<file path="config.mk">
export PLATFORM = ihp-sg13g2
export DESIGN_NAME = trdb_filter_ctrl
export DESIGN_NICKNAME = d
export VERILOG_FILES = /design/src/rtl/trdb_pkg.sv /design/src/rtl/trdb_range_cmp.sv /design/src/rtl/trdb_filter_ctrl.sv
export SDC_FILE = /design/constraint.sdc
export NUM_CORES = 1
export LEC_CHECK = 0
export BUFFER_PORTS_ARGS = -buffer_cell sg13g2_buf_4
export CAP_MARGIN = 10
export CORE_ASPECT_RATIO = 0.6
export CORE_UTILIZATION = 55
export CTS_CLUSTER_DIAMETER = 150
export CTS_CLUSTER_SIZE = 6
export DETAILED_ROUTE_END_ITERATION = 10
export PLACE_DENSITY = 0.81
export SLEW_MARGIN = 15
export SYNTH_ARGS = -nofsm -noshare
export SYNTH_HDL_FRONTEND = slang
export SYNTH_SLANG_ARGS = --single-unit
</file>
<file path="constraint.sdc">
create_clock -name clk_i -period 3.4 [get_ports clk_i]
set_input_delay 0 -clock clk_i [delete_from_list [all_inputs] [get_ports clk_i]]
set_output_delay 0 -clock clk_i [all_outputs]
set_load 0.05 [all_outputs]
</file>
<file path="src/rtl/trdb_pkg.sv">
// trdb_pkg: shared constants and enums for the trace debug encoder filter path
package trdb_pkg;
   localparam int unsigned XLEN = 32;
   typedef enum logic [1:0] {
      RANGE_WINDOW = 2'b00,
      RANGE_START  = 2'b01,
      RANGE_STOP   = 2'b10,
      RANGE_RSVD   = 2'b11
   } range_kind_e;
   typedef enum logic {
      F_OFF = 1'b0,
      F_ON  = 1'b1
   } filter_state_e;
endpackage

</file>
<file path="src/rtl/trdb_range_cmp.sv">
// trdb_range_cmp: inclusive unsigned address comparator; lower > upper never hits
module trdb_range_cmp #(
   parameter int unsigned XLEN = 32
) (
   input  logic            en_i,
   input  logic [XLEN-1:0] lower_i,
   input  logic [XLEN-1:0] upper_i,
   input  logic [XLEN-1:0] iaddr_i,
   output logic            hit_o
);
   assign hit_o = en_i && (lower_i <= iaddr_i) && (iaddr_i <= upper_i);
endmodule

</file>
<file path="src/rtl/trdb_filter_ctrl.sv">
// trdb_filter_ctrl: ON/OFF trace state machine with address ranges, privilege
// filter and stop-after-N counter; produces registered per-instruction qualification
module trdb_filter_ctrl #(
   parameter int unsigned XLEN       = trdb_pkg::XLEN,
   parameter int unsigned NUM_RANGES = 4,
   parameter int unsigned CNT_W      = 16
) (
   input  logic                            clk_i,
   input  logic                            rst_ni,
   input  logic                            trace_activated_i,
   input  logic                            trigger_trace_on_i,
   input  logic                            trigger_trace_off_i,
   input  logic                            apply_filters_i,
   input  logic                            iretire_i,
   input  logic [XLEN-1:0]                 iaddr_i,
   input  logic [1:0]                      priv_lvl_i,
   input  logic                            trace_selected_priv_i,
   input  logic [1:0]                      which_priv_i,
   input  logic [NUM_RANGES-1:0]           range_en_i,
   input  logic [NUM_RANGES-1:0][1:0]      range_kind_i,
   input  logic [NUM_RANGES-1:0][XLEN-1:0] range_lower_i,
   input  logic [NUM_RANGES-1:0][XLEN-1:0] range_upper_i,
   input  logic [CNT_W-1:0]                stop_count_i,
   output logic                            trace_qualified_o,
   output logic                            trace_range_match_o,
   output logic                            trace_priv_match_o,
   output logic                            trace_req_deactivate_o,
   output logic                            trace_on_o
);
   import trdb_pkg::*;
   logic [NUM_RANGES-1:0] hit, win_en, win_hit, start_v, stop_v;
   for (genvar k = 0; k < NUM_RANGES; k++) begin : g_rng
      trdb_range_cmp #(.XLEN(XLEN)) u_cmp (
         .en_i    (range_en_i[k]),
         .lower_i (range_lower_i[k]),
         .upper_i (range_upper_i[k]),
         .iaddr_i (iaddr_i),
         .hit_o   (hit[k])
      );
      assign win_en[k]  = range_en_i[k] && (range_kind_i[k] == RANGE_WINDOW);
      assign win_hit[k] = hit[k] && (range_kind_i[k] == RANGE_WINDOW);
      assign start_v[k] = hit[k] && (range_kind_i[k] == RANGE_START);
      assign stop_v[k]  = hit[k] && (range_kind_i[k] == RANGE_STOP);
   end
   filter_state_e state_q, state_d;
   logic [CNT_W-1:0] cnt_q, cnt_d;
   logic qual_q, qual_d, rmatch_q, rmatch_d, pmatch_q, pmatch_d, deact_q, deact_d;
   logic win_match, priv_match, filt_ok, start_hit, stop_hit, is_on;
   logic cnt_expire, stop_req, go_on, go_off;
   always_comb begin
      win_match  = (|win_hit) || !(|win_en);
      priv_match = !trace_selected_priv_i || (priv_lvl_i == which_priv_i);
      filt_ok    = !apply_filters_i || (win_match && priv_match);
      start_hit  = iretire_i && apply_filters_i && (|start_v);
      stop_hit   = iretire_i && apply_filters_i && (|stop_v);
      is_on      = state_q == F_ON;
      cnt_expire = is_on && (stop_count_i != '0) && iretire_i && filt_ok &&
                   (cnt_q == stop_count_i - CNT_W'(1));
      stop_req   = trigger_trace_off_i || stop_hit || cnt_expire;
      go_on      = !is_on && trace_activated_i && (trigger_trace_on_i || start_hit) &&
                   !trigger_trace_off_i;
      go_off     = is_on && (!trace_activated_i || stop_req);
      state_d    = go_on ? F_ON : go_off ? F_OFF : state_q;
      cnt_d      = go_on ? '0 :
                   (is_on && iretire_i && filt_ok && (cnt_q != '1)) ? cnt_q + CNT_W'(1) : cnt_q;
      qual_d     = iretire_i && trace_activated_i && filt_ok && !trigger_trace_off_i &&
                   (is_on || go_on);
      rmatch_d   = win_match;
      pmatch_d   = priv_match;
      // a drop of trace_activated already clears the register, so no request
      deact_d    = is_on && trace_activated_i && stop_req;
   end
   always_ff @(posedge clk_i) begin
      if (!rst_ni) begin
         state_q  <= F_OFF;
         cnt_q    <= '0;
         qual_q   <= 1'b0;
         rmatch_q <= 1'b0;
         pmatch_q <= 1'b0;
         deact_q  <= 1'b0;
      end else begin
         state_q  <= state_d;
         cnt_q    <= cnt_d;
         qual_q   <= qual_d;
         rmatch_q <= rmatch_d;
         pmatch_q <= pmatch_d;
         deact_q  <= deact_d;
      end
   end
   assign trace_qualified_o      = qual_q;
   assign trace_range_match_o    = rmatch_q;
   assign trace_priv_match_o     = pmatch_q;
   assign trace_req_deactivate_o = deact_q;
   assign trace_on_o             = state_q == F_ON;
endmodule

</file>
==> Yosys cells after proc, flatten, opt, wreduce, memory -nomap -nowiden <==
Index checks and enable logic that the tools add are counted.
Widths: inputs -> output; s select.
{ "word_totals": {"elab_cells": 100, "inputBits": 328, "output_inout_bits": 5, "reg_bits": 21} }
{ "classes": {"addsub": 2, "muxes": 2, "n_eq_ne": 11, "magnitude_cmp": 8, "n_reduce_logical": 70, "n_bitwise": 1} }
{ "ops": {"columns": ["cell", "count"], "rows": [
  ["$le 32x32->1", 8],
  ["$logic_and 1x1->1", 45],
  ["$add 16x1->16 const B", 1],
  ["$eq 16x16->1", 1],
  ["$ne 16x16->1 const B", 1],
  ["$reduce_bool 16->1", 1],
  ["$reduce_or 4->1", 4],
  ["$sub 16x1->16 const B", 1],
  ["$eq 2x1->1 const B", 4],
  ["$eq 2x2->1 const B", 4],
  ["$logic_not 2->1", 4],
  ["$logic_or 1x1->1", 8],
  ["$logic_not 1->1", 6],
  ["$eq 2x2->1", 1],
  ["$mux 1", 2],
  ["$reduce_bool 2->1", 1],
  ["$reduce_or 2->1", 1],
  ["$not 1->1", 1]
]} }

==> Depth between registers and ports, before layout <==
Gate-level depths: netlist (run 1).
{ "logic_depth": {"ltp_word": 15, "mapped_depth": 16, "ltp_nobuf": 12} }

==> By module <==
A second synthesis (run 1) with hierarchy kept.
{ "unflattened": {"cells_unflattened": 1279, "hier_area_um2": 13711.9} }
{ "by_module_without_submodules": {"columns": ["mod", "area_per_inst_um2", "cells_per_inst", "n_inst"], "rows": [
  ["trdb_range_cmp", 2634.2, 263, 4],
  ["trdb_filter_ctrl", 3174.9, 227, 1]
]} }

==> Worst setup path before layout (run 1) <==
OpenSTA, ideal clock, no wires.
{ "synth_path": {"kind": "register to register", "from": "register cnt_q[1]", "to": "register cnt_q[13]", "arrival_time_ps": 1832, "stages_incl_launch_ff": 14, "path_slack_ps": 1450, "period_less_slack_ps": 1950, "cell_sequence": "dfrbpq_1 -> buf_8 -> and4_1 -> and2_2 -> and2_2 -> and3_2 -> and2_2 -> and3_2 -> and2_2 -> and4_1 -> nand2_1 -> o21ai_1 -> mux2_1 -> nor2b_2"} }
{ "synth_via": {"elab_chain_cells": 2, "word_cells_on_any_way": 3} }
{ "synth_rtl": {"columns": ["item", "line", "rtl"], "rows": [
  ["from (decl)", "trdb_filter_ctrl.sv:46", "logic [CNT_W-1:0] cnt_q, cnt_d;"],
  ["from (signal assigned)", "trdb_filter_ctrl.sv:83", "cnt_q <= cnt_d;"],
  ["parallel branches: the longest is 2 deep, another holds $add 16x1->16", null, null]
]} }
Parallel ways; which one is timed is not known.
A chain may end at the register's enable or synchronous reset.

==> Worst setup path in the final report (run 1) <==
{ "layout_path": {"from": "input port iaddr_i[31]", "to": "register cnt_q[4]"} }
{ "layout_via": {"elab_chain_cells": 10, "word_cells_on_any_way": 36} }
{ "layout_rtl": {"columns": ["item", "line", "rtl"], "rows": [
  ["from (decl)", "trdb_filter_ctrl.sv:15", "input logic [XLEN-1:0] iaddr_i,"],
  ["$le 32x32->1", "trdb_range_cmp.sv:11", "assign hit_o = en_i && (lower_i <= iaddr_i) && (iaddr_i <= upper_i);"],
  ["$logic_and 1x1->1 (2 in a row)", "trdb_range_cmp.sv:11", null],
  ["$logic_and 1x1->1 (on tied branches)", "trdb_filter_ctrl.sv:42, trdb_filter_ctrl.sv:41", null],
  ["$reduce_or 4->1 (on tied branches)", "trdb_filter_ctrl.sv:54, trdb_filter_ctrl.sv:51", null],
  ["$logic_and 1x1->1 or $logic_or 1x1->1 (tied branches)", "trdb_filter_ctrl.sv:54, trdb_filter_ctrl.sv:51", null],
  ["$logic_or 1x1->1 or $logic_and 1x1->1 (tied branches)", "trdb_filter_ctrl.sv:60, trdb_filter_ctrl.sv:53", null],
  ["$logic_and 1x1->1 or $logic_or 1x1->1 (tied branches)", "trdb_filter_ctrl.sv:60, trdb_filter_ctrl.sv:53", null],
  ["$logic_and 1x1->1 (on tied branches)", "trdb_filter_ctrl.sv:60, trdb_filter_ctrl.sv:65", null],
  ["$reduce_or 2->1 (no source line) or $logic_and 1x1->1 (tied branches)", null, null]
]} }
Several ways; a longest one is shown, not always the timed one.

==> impl_metrics.env, run 1 <==
export IMPL_outcome="completed"
export IMPL_finalNetCount=2013
export IMPL_synthTopCellsByCount="nand2b_1 (122), o21ai_1 (115), nor2b_1 (105)"
export IMPL_swShare_pct=35.4
export IMPL_antennaDiodeCount=0
export IMPL_relSlewSlack_pct=79.6
export IMPL_worstPathRequired_ns=3.41
export IMPL_synthTopCellsByArea="xor2_1 (8.7%), nand2b_1 (7.5%), xnor2_1 (7.1%)"
export IMPL_syn_avg_cell_area_um2=11.1
export IMPL_ys_ff_latch=21
export IMPL_crit_slowest_cell="nand3b_1"
export IMPL_synth_most_common_cell="nand2b_1"
export IMPL_worst_pin_slew_ns=0.512
export IMPL_grt_pass1_wl_um=73600
export IMPL_drt_antenna_violating_nets=0
export IMPL_gp_congestion=0.607
export IMPL_drt_pass1_iter_count=5
export IMPL_final_cell_count_no_fill=1686
export IMPL_p_int_uw=856
export IMPL_via_count=10642
export IMPL_crit_path_frequent_cell="buf_1"
export IMPL_metal2_length_um=21800
export IMPL_critPathLaunchType="primary input"
export IMPL_io_pins=333
export IMPL_critPathCaptureType="flop"
export IMPL_fin_hold_ws_ns=0.0311
export IMPL_worst_ep_arrival_time_ns=2.89
export IMPL_htree_levels=2
export IMPL_hold_viol=0
export IMPL_grt_pass1_vias=10811
export IMPL_synth_top_flop_cell="dfrbpq_1"
export IMPL_die_area_um2=39900
export IMPL_clk_latency_ns=0.15
export IMPL_dieHeight_um=162
export IMPL_ys_warn_count=1
export IMPL_taps=0
export IMPL_cap_violations=0
export IMPL_highest_layer="Metal5"
export IMPL_critical_path_class="primary input to flop"
export IMPL_first_iter_violations=731
export IMPL_critical_path_top_delay_family="simple AND/OR/NAND/NOR gates"
export IMPL_power_density_nw_per_um2=69.3
export IMPL_cts_setup_buffers=0
export IMPL_cts_buffers=5
export IMPL_syn_area_um2=14700
export IMPL_cts_buffer_depth=2
export IMPL_routedWlPerCell_um=29.5
export IMPL_dpl_cell_count=1678
export IMPL_postCtsResizedCells=0
export IMPL_wl_metal4_um=2640
export IMPL_multiInputGateArea_um2=12000
export IMPL_globalRouteOverflowTotal=0
export IMPL_wl_um=49700
export IMPL_clk_pin_slew_worst_paths_ns=0.03
export IMPL_yosysTopAreaCellShare_pct=8.67
export IMPL_worst_hold_path_type="primary input to flop"
export IMPL_post_route_min_period_ns=2.88
export IMPL_die_w_um=246
export IMPL_syn_to_final_growth_pct=29.9
export IMPL_cts_sinks=21
export IMPL_fmax_ghz=0.347
export IMPL_dr_wl_metal3_um=25100
export IMPL_dp_hpwl_um=44600
export IMPL_drv_slew=0
export IMPL_worstPathMaxFanout=8
export IMPL_place_port_buffers=332
export IMPL_yosysSeqAreaShare_pct=6.98
export IMPL_cts_root_buf="buf_8"
export IMPL_leakage_nw=574
export IMPL_grt_max_degree=9
export IMPL_start_util_pct=56.1
export IMPL_final_core_util_pct=72.9
export IMPL_filler_cell_count=1378
export IMPL_rows=33
export IMPL_grt_usage_pct=16.0
export IMPL_synth_cells=1327
export IMPL_fin_crit_sh_pct=84.8
export IMPL_drv_fanout=0
export IMPL_ff_latch_area_um2=1030
export IMPL_clock_skew_ns=0.00689
export IMPL_cts_tree="built"
export IMPL_clockPowerShare_pct=14.3
export IMPL_drive_gt1_share_pct=22.1
export IMPL_crit_chain="buf_4 -> buf_1 -> buf_1 -> xnor2_1 -> nand3_1 -> nand3b_1 -> nand3b_1 -> a221oi_1 -> nand3b_1 -> nand2_1 -> and3_1 -> nor4_2 -> o21ai_1 -> buf_1 -> buf_1 -> a21o_1 -> a21oi_1"
export IMPL_grt_setup_unrepaired="no"
export IMPL_antenna_found_initial=0
export IMPL_drcViolationCount=0
export IMPL_fin_tns_setup_ns=0
export IMPL_core_area_um2=26300
export IMPL_drt_vias_per_instance=6.31
export IMPL_path_buf_inv=5
export IMPL_synth_cell_types=42
export IMPL_p_seq_share_pct=25.5
export IMPL_setup_viol=0
export IMPL_synth_largest_area_cell="xor2_1"
export IMPL_cts_hold_buf=0
export IMPL_p_comb_share_pct=60.2
export IMPL_critPathMaxStageDelay_ns=0.33
export IMPL_ir_drop_mv=3.94
export IMPL_power_switching_uw=470
per-layer routing:
metal	global-route usage (%)	up-vias
Metal1	-	5324
Metal2	34.2	4874
Metal3	29.4	434
Metal4	0.627	10
Metal5	0.112	-
power groups by stage:
stage	Clock [mW]	Combinational (mW)	Sequential (mW)
finish	0.189	0.799	0.339
global route	0.199	0.857	0.339
CTS	0.189	0.779	0.339
detailed placement	0	0.775	0.342
global placement	0	0.760	0.342
floorplan	0	0.447	0.346
through the flow:
step           instance area, µm²  worst slack [ns]  power, mW
6_report                    19100             0.518       1.33
5_1_grt                     19100             0.299       1.40
4_1_cts                     19100             0.602       1.31
3_5_place_dp                19000             0.456       1.12
3_3_place_gp                19000             0.558       1.10
2_1_floorplan               14900              1.45      0.793
sequential cells by signal, summed over array words and instances (netlist names):
name                    count
trace_on_o                  1
trace_qualified_o           1
trace_req_deactivate_o      1
trace_priv_match_o          1
trace_range_match_o         1
cnt_q                      16
area by class of cell:
type                            count  share of cell area [%]
Clock buffer                        5                   0.616
Inverter                          105                    3.06
Tie cell                           21                   0.796
Multi-Input combinational cell   1139                    62.6
Clock inverter                      3                  0.0853
Timing Repair Buffer              392                    27.4
Sequential cell                    21                    5.37
cells in the final DEF, fill, tap and decap left out, types with 21 or more instances in the layout:
| cell | n |
|---|---|
| buf_4 | 332 |
| nor3_1 | 42 |
| nor2_1 | 80 |
| tiehi | 21 |
| inv_1 | 102 |
| nand4_1 | 34 |
| nand2_1 | 92 |
| a21oi_1 | 57 |
| nor2b_1 | 105 |
| xor2_1 | 88 |
| o21ai_1 | 115 |
| nand2b_1 | 122 |
| nand3_1 | 46 |
| nor4_1 | 38 |
| dfrbpq_1 | 21 |
| xnor2_1 | 72 |
| a21o_1 | 33 |
| buf_1 | 60 |
| a22oi_1 | 29 |
| a221oi_1 | 52 |
path summary, 6_finish.rpt:
| kind | end | cells past startpoint | startpoint | slack (ns) |
|---|---|---|---|---|
| min reg2reg | cnt_q[15]$_SDFFE_PP0P_ | 2 | cnt_q[15]$_SDFFE_PP0P_ | 0.35 |
| max reg2reg | cnt_q[4]$_SDFFE_PP0P_ | 14 | cnt_q[0]$_SDFFE_PP0P_ | 1.00 |
| max | cnt_q[4]$_SDFFE_PP0P_ | 17 | iaddr_i[31] | 0.52 |
| min | trace_priv_match_o$_SDFF_PN0_ | 2 | rst_ni | 0.03 |
cell families after synthesis:
kind of cell	after synthesis	synth area share [%]
xor+xnor	160	15.8
buf+inv	166	11.6
simple gates	682	43.7
other cells	1	0.0492
mux	4	0.492
compound gates	293	21.4
flops	21	6.98
Note: power is estimated with default switching activity, not from simulation.
==> run 2: changes to the inputs <==
--- a/config.mk
+++ b/config.mk
@@ -5,6 +5,7 @@
 export SDC_FILE = /design/constraint.sdc
 export NUM_CORES = 1
 export LEC_CHECK = 0
+export ABC_AREA = 1
 export BUFFER_PORTS_ARGS = -buffer_cell sg13g2_buf_4
 export CAP_MARGIN = 10
 export CORE_ASPECT_RATIO = 0.6
==> constraint.sdc (replaced) <==
create_clock -name clk_i -period 2.75 [get_ports clk_i]
set_input_delay 0 -clock clk_i [delete_from_list [all_inputs] [get_ports clk_i]]
set_output_delay 0 -clock clk_i [all_outputs]
set_load 0.05 [all_outputs]
==> impl_metrics.env, run 2 <==
export IMPL_grt_max_degree=9
export IMPL_clk_pin_slew_worst_paths_ns=0.03
export IMPL_htree_levels=2
export IMPL_dp_hpwl_um=42400
export IMPL_via_count=10844
export IMPL_layout_commonest_cell="nand2_1"
export IMPL_io_pins=333
export IMPL_cap_violations=0
export IMPL_post_route_min_period_ns=2.20
export IMPL_p_int_mw=1.01
export IMPL_fin_tns_setup_ns=0
export IMPL_hold_end="trace_req_deactivate_o$_SDFF_PN0_"
export IMPL_final_core_util_pct=75.2
export IMPL_postCtsResizedCells=0
export IMPL_power_density_nw_per_um2=82.9
export IMPL_drt_antenna_violating_nets=0
export IMPL_worst_hold_path_type="primary input to flop"
export IMPL_final_cell_mix="nand2_1 (364), buf_4 (332), nor2_1 (234)"
export IMPL_grt_pass1_vias=10541
export IMPL_finalNetCount=2242
export IMPL_synthTopCellsByCount="nand2_1 (364), nor2_1 (234), inv_1 (213)"
export IMPL_place_port_buffers=332
export IMPL_crit_chain="buf_4 -> buf_1 -> nor2_1 -> a21oi_1 -> nand2b_1 -> nand3b_1 -> nor2_2 -> nand2_1 -> nor2_1 -> nor2b_1 -> a21oi_2 -> nor3_1 -> nor2_1 -> nand3_1 -> nand2_1 -> nand2_2 -> nand2_2 -> nor2b_2 -> buf_2 -> nand2_1 -> a21oi_1"
export IMPL_routedWlPerCell_um=24.1
export IMPL_synth_most_common_cell="nand2_1"
export IMPL_critPathLaunchType="primary input"
export IMPL_synth_xor_area_share_pct=5.54
export IMPL_antenna_found_initial=0
export IMPL_cts_buffer_depth=2
export IMPL_yosysSeqAreaShare_pct=7.13
export IMPL_syn_area_um2=14400
export IMPL_antennaDiodeCount=0
export IMPL_wl_um=46200
export IMPL_worstPathRequired_ns=2.76
export IMPL_die_area_um2=39200
export IMPL_grt_setup_unrepaired="no"
export IMPL_outcome="completed"
export IMPL_syn_to_final_growth_pct=31.7
export IMPL_leakage_nw=507
export IMPL_clockPowerShare_pct=14.1
export IMPL_ys_ff_latch=21
export IMPL_top_register="cnt_q"
export IMPL_critPathCaptureType="flop"
export IMPL_fin_ws_ns=0.546
export IMPL_min_from="rst_ni"
export IMPL_final_cell_count_no_fill=1915
export IMPL_worst_ep_arrival_time_ns=2.22
export IMPL_start_util_pct=57.1
export IMPL_synth_cells=1560
export IMPL_ir_drop_mv=4.77
export IMPL_r2r_setup_slack_ns=0.59
export IMPL_core_area_um2=25300
export IMPL_power_switching_uw=564
export IMPL_p_seq_share_pct=26.6
export IMPL_die_w_um=244
export IMPL_clk_latency_ns=0.14
export IMPL_synth_simple_area_share_pct=54.3
export IMPL_drv_fanout=0
export IMPL_synth_largest_area_cell="nand2_1"
export IMPL_largest_reg_flops=16
export IMPL_worstPathMaxFanout=8
export IMPL_synth_compound_area_share_pct=16.9
export IMPL_pre_cts_slack_ns=0.437
export IMPL_cts_sinks=21
export IMPL_dieHeight_um=160
export IMPL_cts_tree="built"
export IMPL_drive_gt1_share_pct=23.7
export IMPL_drv_slew=0
export IMPL_rows=32
export IMPL_ys_warn_count=1
export IMPL_synthTopCellsByArea="nand2_1 (18%), nor2_1 (12%), inv_1 (8.0%)"
export IMPL_p_comb_share_pct=59.3
export IMPL_taps=0
export IMPL_critical_path_class="primary input to flop"
export IMPL_swShare_pct=35.9
export IMPL_synth_top_flop_cell="dfrbpq_1"
export IMPL_drt_vias_per_instance=5.66
export IMPL_globalRouteOverflowTotal=0
export IMPL_r2r_end="cnt_q[2]$_SDFFE_PP0P_"
export IMPL_grt_usage_pct=15.0
export IMPL_drcViolationCount=0
export IMPL_syn_avg_cell_area_um2=9.25
export IMPL_gp_congestion=0.589
export IMPL_cts_buffers=5
export IMPL_muxShareOfSynthArea_pct=0
export IMPL_min_path_cells=3
export IMPL_yosysTopAreaCellShare_pct=18.3
export IMPL_fin_crit_sh_pct=80.1
export IMPL_cts_setup_buffers=0
export IMPL_filler_cell_count=1372
export IMPL_synth_comb_area_leader="simple AND/OR/NAND/NOR gates"
export IMPL_hold_viol=0
export IMPL_crit_slowest_cell="buf_1"
export IMPL_reg2reg_depth=17
export IMPL_clock_skew_ns=0.00342
export IMPL_dpl_cell_count=1907
export IMPL_critPathMaxStageDelay_ns=0.22
export IMPL_drt_pass1_iter_count=5
export IMPL_first_iter_violations=642
export IMPL_synth_cell_types=37
export IMPL_worst_pin_slew_ns=0.244
export IMPL_grt_pass1_wl_um=69300
export IMPL_relSlewSlack_pct=90.3
export IMPL_r2r_start="cnt_q[1]$_SDFFE_PP0P_"
export IMPL_cts_root_buf="buf_8"
export IMPL_cts_hold_buf=0
export IMPL_setup_viol=0
export IMPL_fmax_ghz=0.454
## run 2: cell count changes in the layout (fill, tap and decap cells not counted), sizes merged, moves of 21 or more
cell    previous run  this run
nand2             93       397
nor2              83       248
inv              108       245
xor2              88        20
nand2b           123        65
a221oi            52         1
a21oi             64       103
nor4              46         8
xnor2             72        35
a21o              33         2
nor2b            107        76
o21ai            115        93
a22oi             29        50
## run 2: area by class of cell
| class | instances | area, µm² | area share [%] |
|---|---|---|---|
| Clock buffer | 5 | 118 | 0.621 |
| Clock inverter | 3 | 16.3 | 0.0860 |
| Inverter | 242 | 1480 | 7.78 |
| Multi-Input combinational cell | 1250 | 11100 | 58.3 |
| Sequential cell | 21 | 1030 | 5.42 |
| Tie cell | 21 | 152 | 0.802 |
| Timing Repair Buffer | 373 | 5120 | 27.0 |
## run 2: kinds of logic after synthesis
group,after synthesis
and+or+nand+nor,946
DFF,21
xor gates and xnor gates,55
other,1
buffers and inverters,288
AOI/OAI and AO/OA,249
## run 2: through the flow
| stage | area [µm²] | total power [mW] | hold slack (ns) |
|---|---|---|---|
| 6_report | 19000 | 1.57 | 0.0366 |
| 5_1_grt | 19000 | 1.67 | 0.0323 |
| 4_1_cts | 19000 | 1.56 | 0.0296 |
| 3_5_place_dp | 18900 | 1.33 | 0.183 |
| 3_3_place_gp | 18900 | 1.30 | 0.181 |
| 2_1_floorplan | 14600 | 0.947 | 0.0856 |
## run 2: power groups by stage
stage	clock network [mW]	logic [mW]	registers [mW]
after floorplan	0	0.519	0.428
after global placement	0	0.882	0.423
after detailed placement	0	0.912	0.423
after CTS	0.221	0.915	0.419
after global routing	0.233	1.01	0.419
final	0.222	0.933	0.419
## run 2: worst max-delay path by stage
stage | slack, ns | to | startpoint
final | 0.55 | cnt_q[7]$_SDFFE_PP0P_ | iaddr_i[27]
after global routing | 0.33 | cnt_q[2]$_SDFFE_PP0P_ | iaddr_i[12]
after CTS | 0.57 | cnt_q[2]$_SDFFE_PP0P_ | iaddr_i[14]
after detailed placement | 0.44 | cnt_q[2]$_SDFFE_PP0P_ | iaddr_i[14]
after global placement | 0.53 | cnt_q[6]$_SDFFE_PP0P_ | iaddr_i[12]
after floorplan | 1.02 | cnt_q[10]$_SDFFE_PP0P_ | cnt_q[1]$_SDFFE_PP0P_
## run 2: routing by layer
layer / up-vias / share of wire [%] / routed length, µm / global-route usage, %
Metal1: 5602 / - / - / -
Metal2: 4752 / 47 / 21900 / 34.2
Metal3: 482 / 46 / 21300 / 25.4
Metal4: 8 / 6.5 / 3020 / 1.08
Metal5: - / 0.10 / 47 / 0
## run 2: worst max-delay path: cells and delay by family
family	cells	cell delay, ns
buf+inv	3	0.49
simple gates	15	1.46
compound gates	3	0.23
==> run 3: changes to the inputs <==
==> constraint.sdc (replaced) <==
create_clock -name clk_i -period 2.22 [get_ports clk_i]
set_input_delay 0 -clock clk_i [delete_from_list [all_inputs] [get_ports clk_i]]
set_output_delay 0 -clock clk_i [all_outputs]
set_load 0.05 [all_outputs]
==> impl_metrics.env, run 3 (same netlist as run 2, synthesis figures left out) <==
export IMPL_outcome="completed"
export IMPL_worst_pin_slew_ns=0.309
export IMPL_routedWlPerCell_um=23.9
export IMPL_cap_violations=0
export IMPL_top_register="cnt_q"
export IMPL_fin_crit_sh_pct=93.2
export IMPL_worst_hold_path_type="primary input to flop"
export IMPL_taps=0
export IMPL_top_usage_layer="Metal2"
export IMPL_clk_latency_ns=0.14
export IMPL_crit_path_start="cnt_q[0]$_SDFFE_PP0P_"
export IMPL_dieHeight_um=160
export IMPL_start_util_pct=57.1
export IMPL_die_area_um2=39200
export IMPL_grt_use_metal3_pct=25.5
export IMPL_antenna_found_initial=0
export IMPL_filler_cell_count=1401
export IMPL_min_from="rst_ni"
export IMPL_cts_buffer_depth=2
export IMPL_antennaDiodeCount=0
export IMPL_grt_use_metal2_pct=34.0
export IMPL_cts_tree="built"
export IMPL_grt_usage_pct=15.0
export IMPL_cts_buffers=5
export IMPL_wl_um=45900
export IMPL_finalNetCount=2247
export IMPL_cts_sinks=21
export IMPL_io_pins=333
export IMPL_worstPathRequired_ns=2.23
export IMPL_grt_max_degree=9
export IMPL_reg2reg_depth=17
export IMPL_power_density_nw_per_um2=102
export IMPL_clk_pin_slew_worst_paths_ns=0.03
export IMPL_drt_antenna_violating_nets=0
export IMPL_syn_to_final_growth_pct=32.0
export IMPL_htree_levels=2
export IMPL_final_cell_mix="nand2_1 (363), buf_4 (332), nor2_1 (234)"
export IMPL_gr_usage_metal4_pct=1.08
export IMPL_critPathLaunchType="flop"
export IMPL_drt_vias_per_instance=5.62
export IMPL_leakage_nw=502
export IMPL_hold_viol=0
export IMPL_final_core_util_pct=75.4
export IMPL_fmax_ghz=0.483
export IMPL_r2r_start="cnt_q[0]$_SDFFE_PP0P_"
export IMPL_globalRouteOverflowTotal=0
export IMPL_first_iter_violations=603
export IMPL_die_w_um=244
export IMPL_grt_pass1_wl_um=68900
export IMPL_drv_slew=0
export IMPL_largest_reg_flops=16
export IMPL_place_port_buffers=332
export IMPL_rows=32
export IMPL_gp_congestion=0.574
export IMPL_cts_root_buf="buf_8"
export IMPL_clock_skew_ns=0.00382
export IMPL_setup_viol=0
export IMPL_relSlewSlack_pct=87.7
export IMPL_layout_commonest_cell="nand2_1"
export IMPL_cts_hold_buf=0
export IMPL_cp_endpoint="cnt_q[6]$_SDFFE_PP0P_"
export IMPL_critPathCaptureType="flop"
export IMPL_fin_hold_ws_ns=0.0405
export IMPL_drive_gt1_share_pct=23.9
export IMPL_drv_fanout=0
export IMPL_critical_path_class="flop to flop"
export IMPL_grt_pass1_vias=10523
export IMPL_r2r_end="cnt_q[6]$_SDFFE_PP0P_"
export IMPL_drcViolationCount=0
export IMPL_post_route_min_period_ns=2.07
export IMPL_drt_pass1_iter_count=4
export IMPL_postCtsResizedCells=0
export IMPL_core_area_um2=25300
export IMPL_ir_drop_mv=5.38
export IMPL_r2r_setup_slack_ns=0.15
export IMPL_worst_ep_arrival_time_ns=2.08
export IMPL_worstPathMaxFanout=7
export IMPL_dp_hpwl_um=42000
export IMPL_cts_setup_buffers=0
export IMPL_via_count=10797
==> run 3: cell types whose count changed in the layout (fill, tap and decap cells not counted) <==
cell,delta
buf_2,+3
nand2_1,-1
buf_1,+2
nand2_2,+1
==> run 3: cell type report <==
cell class | instances | area [µm²] | area share [%]
clock buffers | 5 | 118 | 0.619
clock inverters | 3 | 16.3 | 0.0858
repair buffers | 378 | 5160 | 27.1
tie cells | 21 | 152 | 0.800
flip-flops and latches | 21 | 1030 | 5.40
inverters | 242 | 1480 | 7.77
multi-input cells | 1250 | 11100 | 58.2
==> run 3: report_power, final <==
| part | total (mW) | internal, mW | switching, mW |
|---|---|---|---|
| Clock | 0.274 | 0.170 | 0.104 |
| Sequential | 0.519 | 0.517 | 0.00157 |
| Combinational | 1.15 | 0.564 | 0.586 |
==> run 3: how the worst min path moves through the flow <==
stage / slack [ns] / depth (start not counted) / endpoint
2_1_floorplan: 0.09 / 2 / trace_req_deactivate_o$_SDFF_PN0_
3_3_place_gp: 0.17 / 3 / trace_req_deactivate_o$_SDFF_PN0_
3_5_place_dp: 0.19 / 3 / trace_req_deactivate_o$_SDFF_PN0_
4_1_cts: 0.03 / 3 / trace_req_deactivate_o$_SDFF_PN0_
5_1_grt: 0.03 / 2 / trace_range_match_o$_SDFF_PN0_
6_report: 0.04 / 2 / trace_range_match_o$_SDFF_PN0_
==> run 3: layer usage <==
| metal | share of wire, % | routed length (µm) |
|---|---|---|
| Metal4 | 6.5 | 2970 |
| Metal2 | 48 | 21900 |
| Metal3 | 46 | 21100 |
| Metal5 | 0.0065 | 3 |
==> run 3: metrics by stage <==
step / cell area (µm²) / setup slack, ns / cells / setup TNS (ns) / power [mW]
5_1_grt: 19000 / -0.0116 / 1920 / -0.0116 / 2.06
2_1_floorplan: 14600 / 0.490 / 1580 / 0 / 1.17
3_3_place_gp: 18900 / 0.182 / 1912 / 0 / 1.62
3_5_place_dp: 18900 / 0.107 / 1912 / 0 / 1.65
6_report: 19000 / 0.150 / 1920 / 0 / 1.94
4_1_cts: 19000 / 0.131 / 1920 / 0 / 1.93
==> run 3: critical path, stage by stage, from the launching register on <==
cell	delay, ns
dfrbpq_1	0.24
nand2_2	0.09
nor2b_2	0.08
nand2_1	0.09
nor2_1	0.11
nand2_1	0.12
nor2_2	0.09
inv_1	0.05
nor2_2	0.07
inv_1	0.06
nor3_1	0.10
nand3_1	0.11
nor4_2	0.17
a21oi_1	0.16
nand2_2	0.10
buf_2	0.16
nand2_1	0.08
a21oi_1	0.07
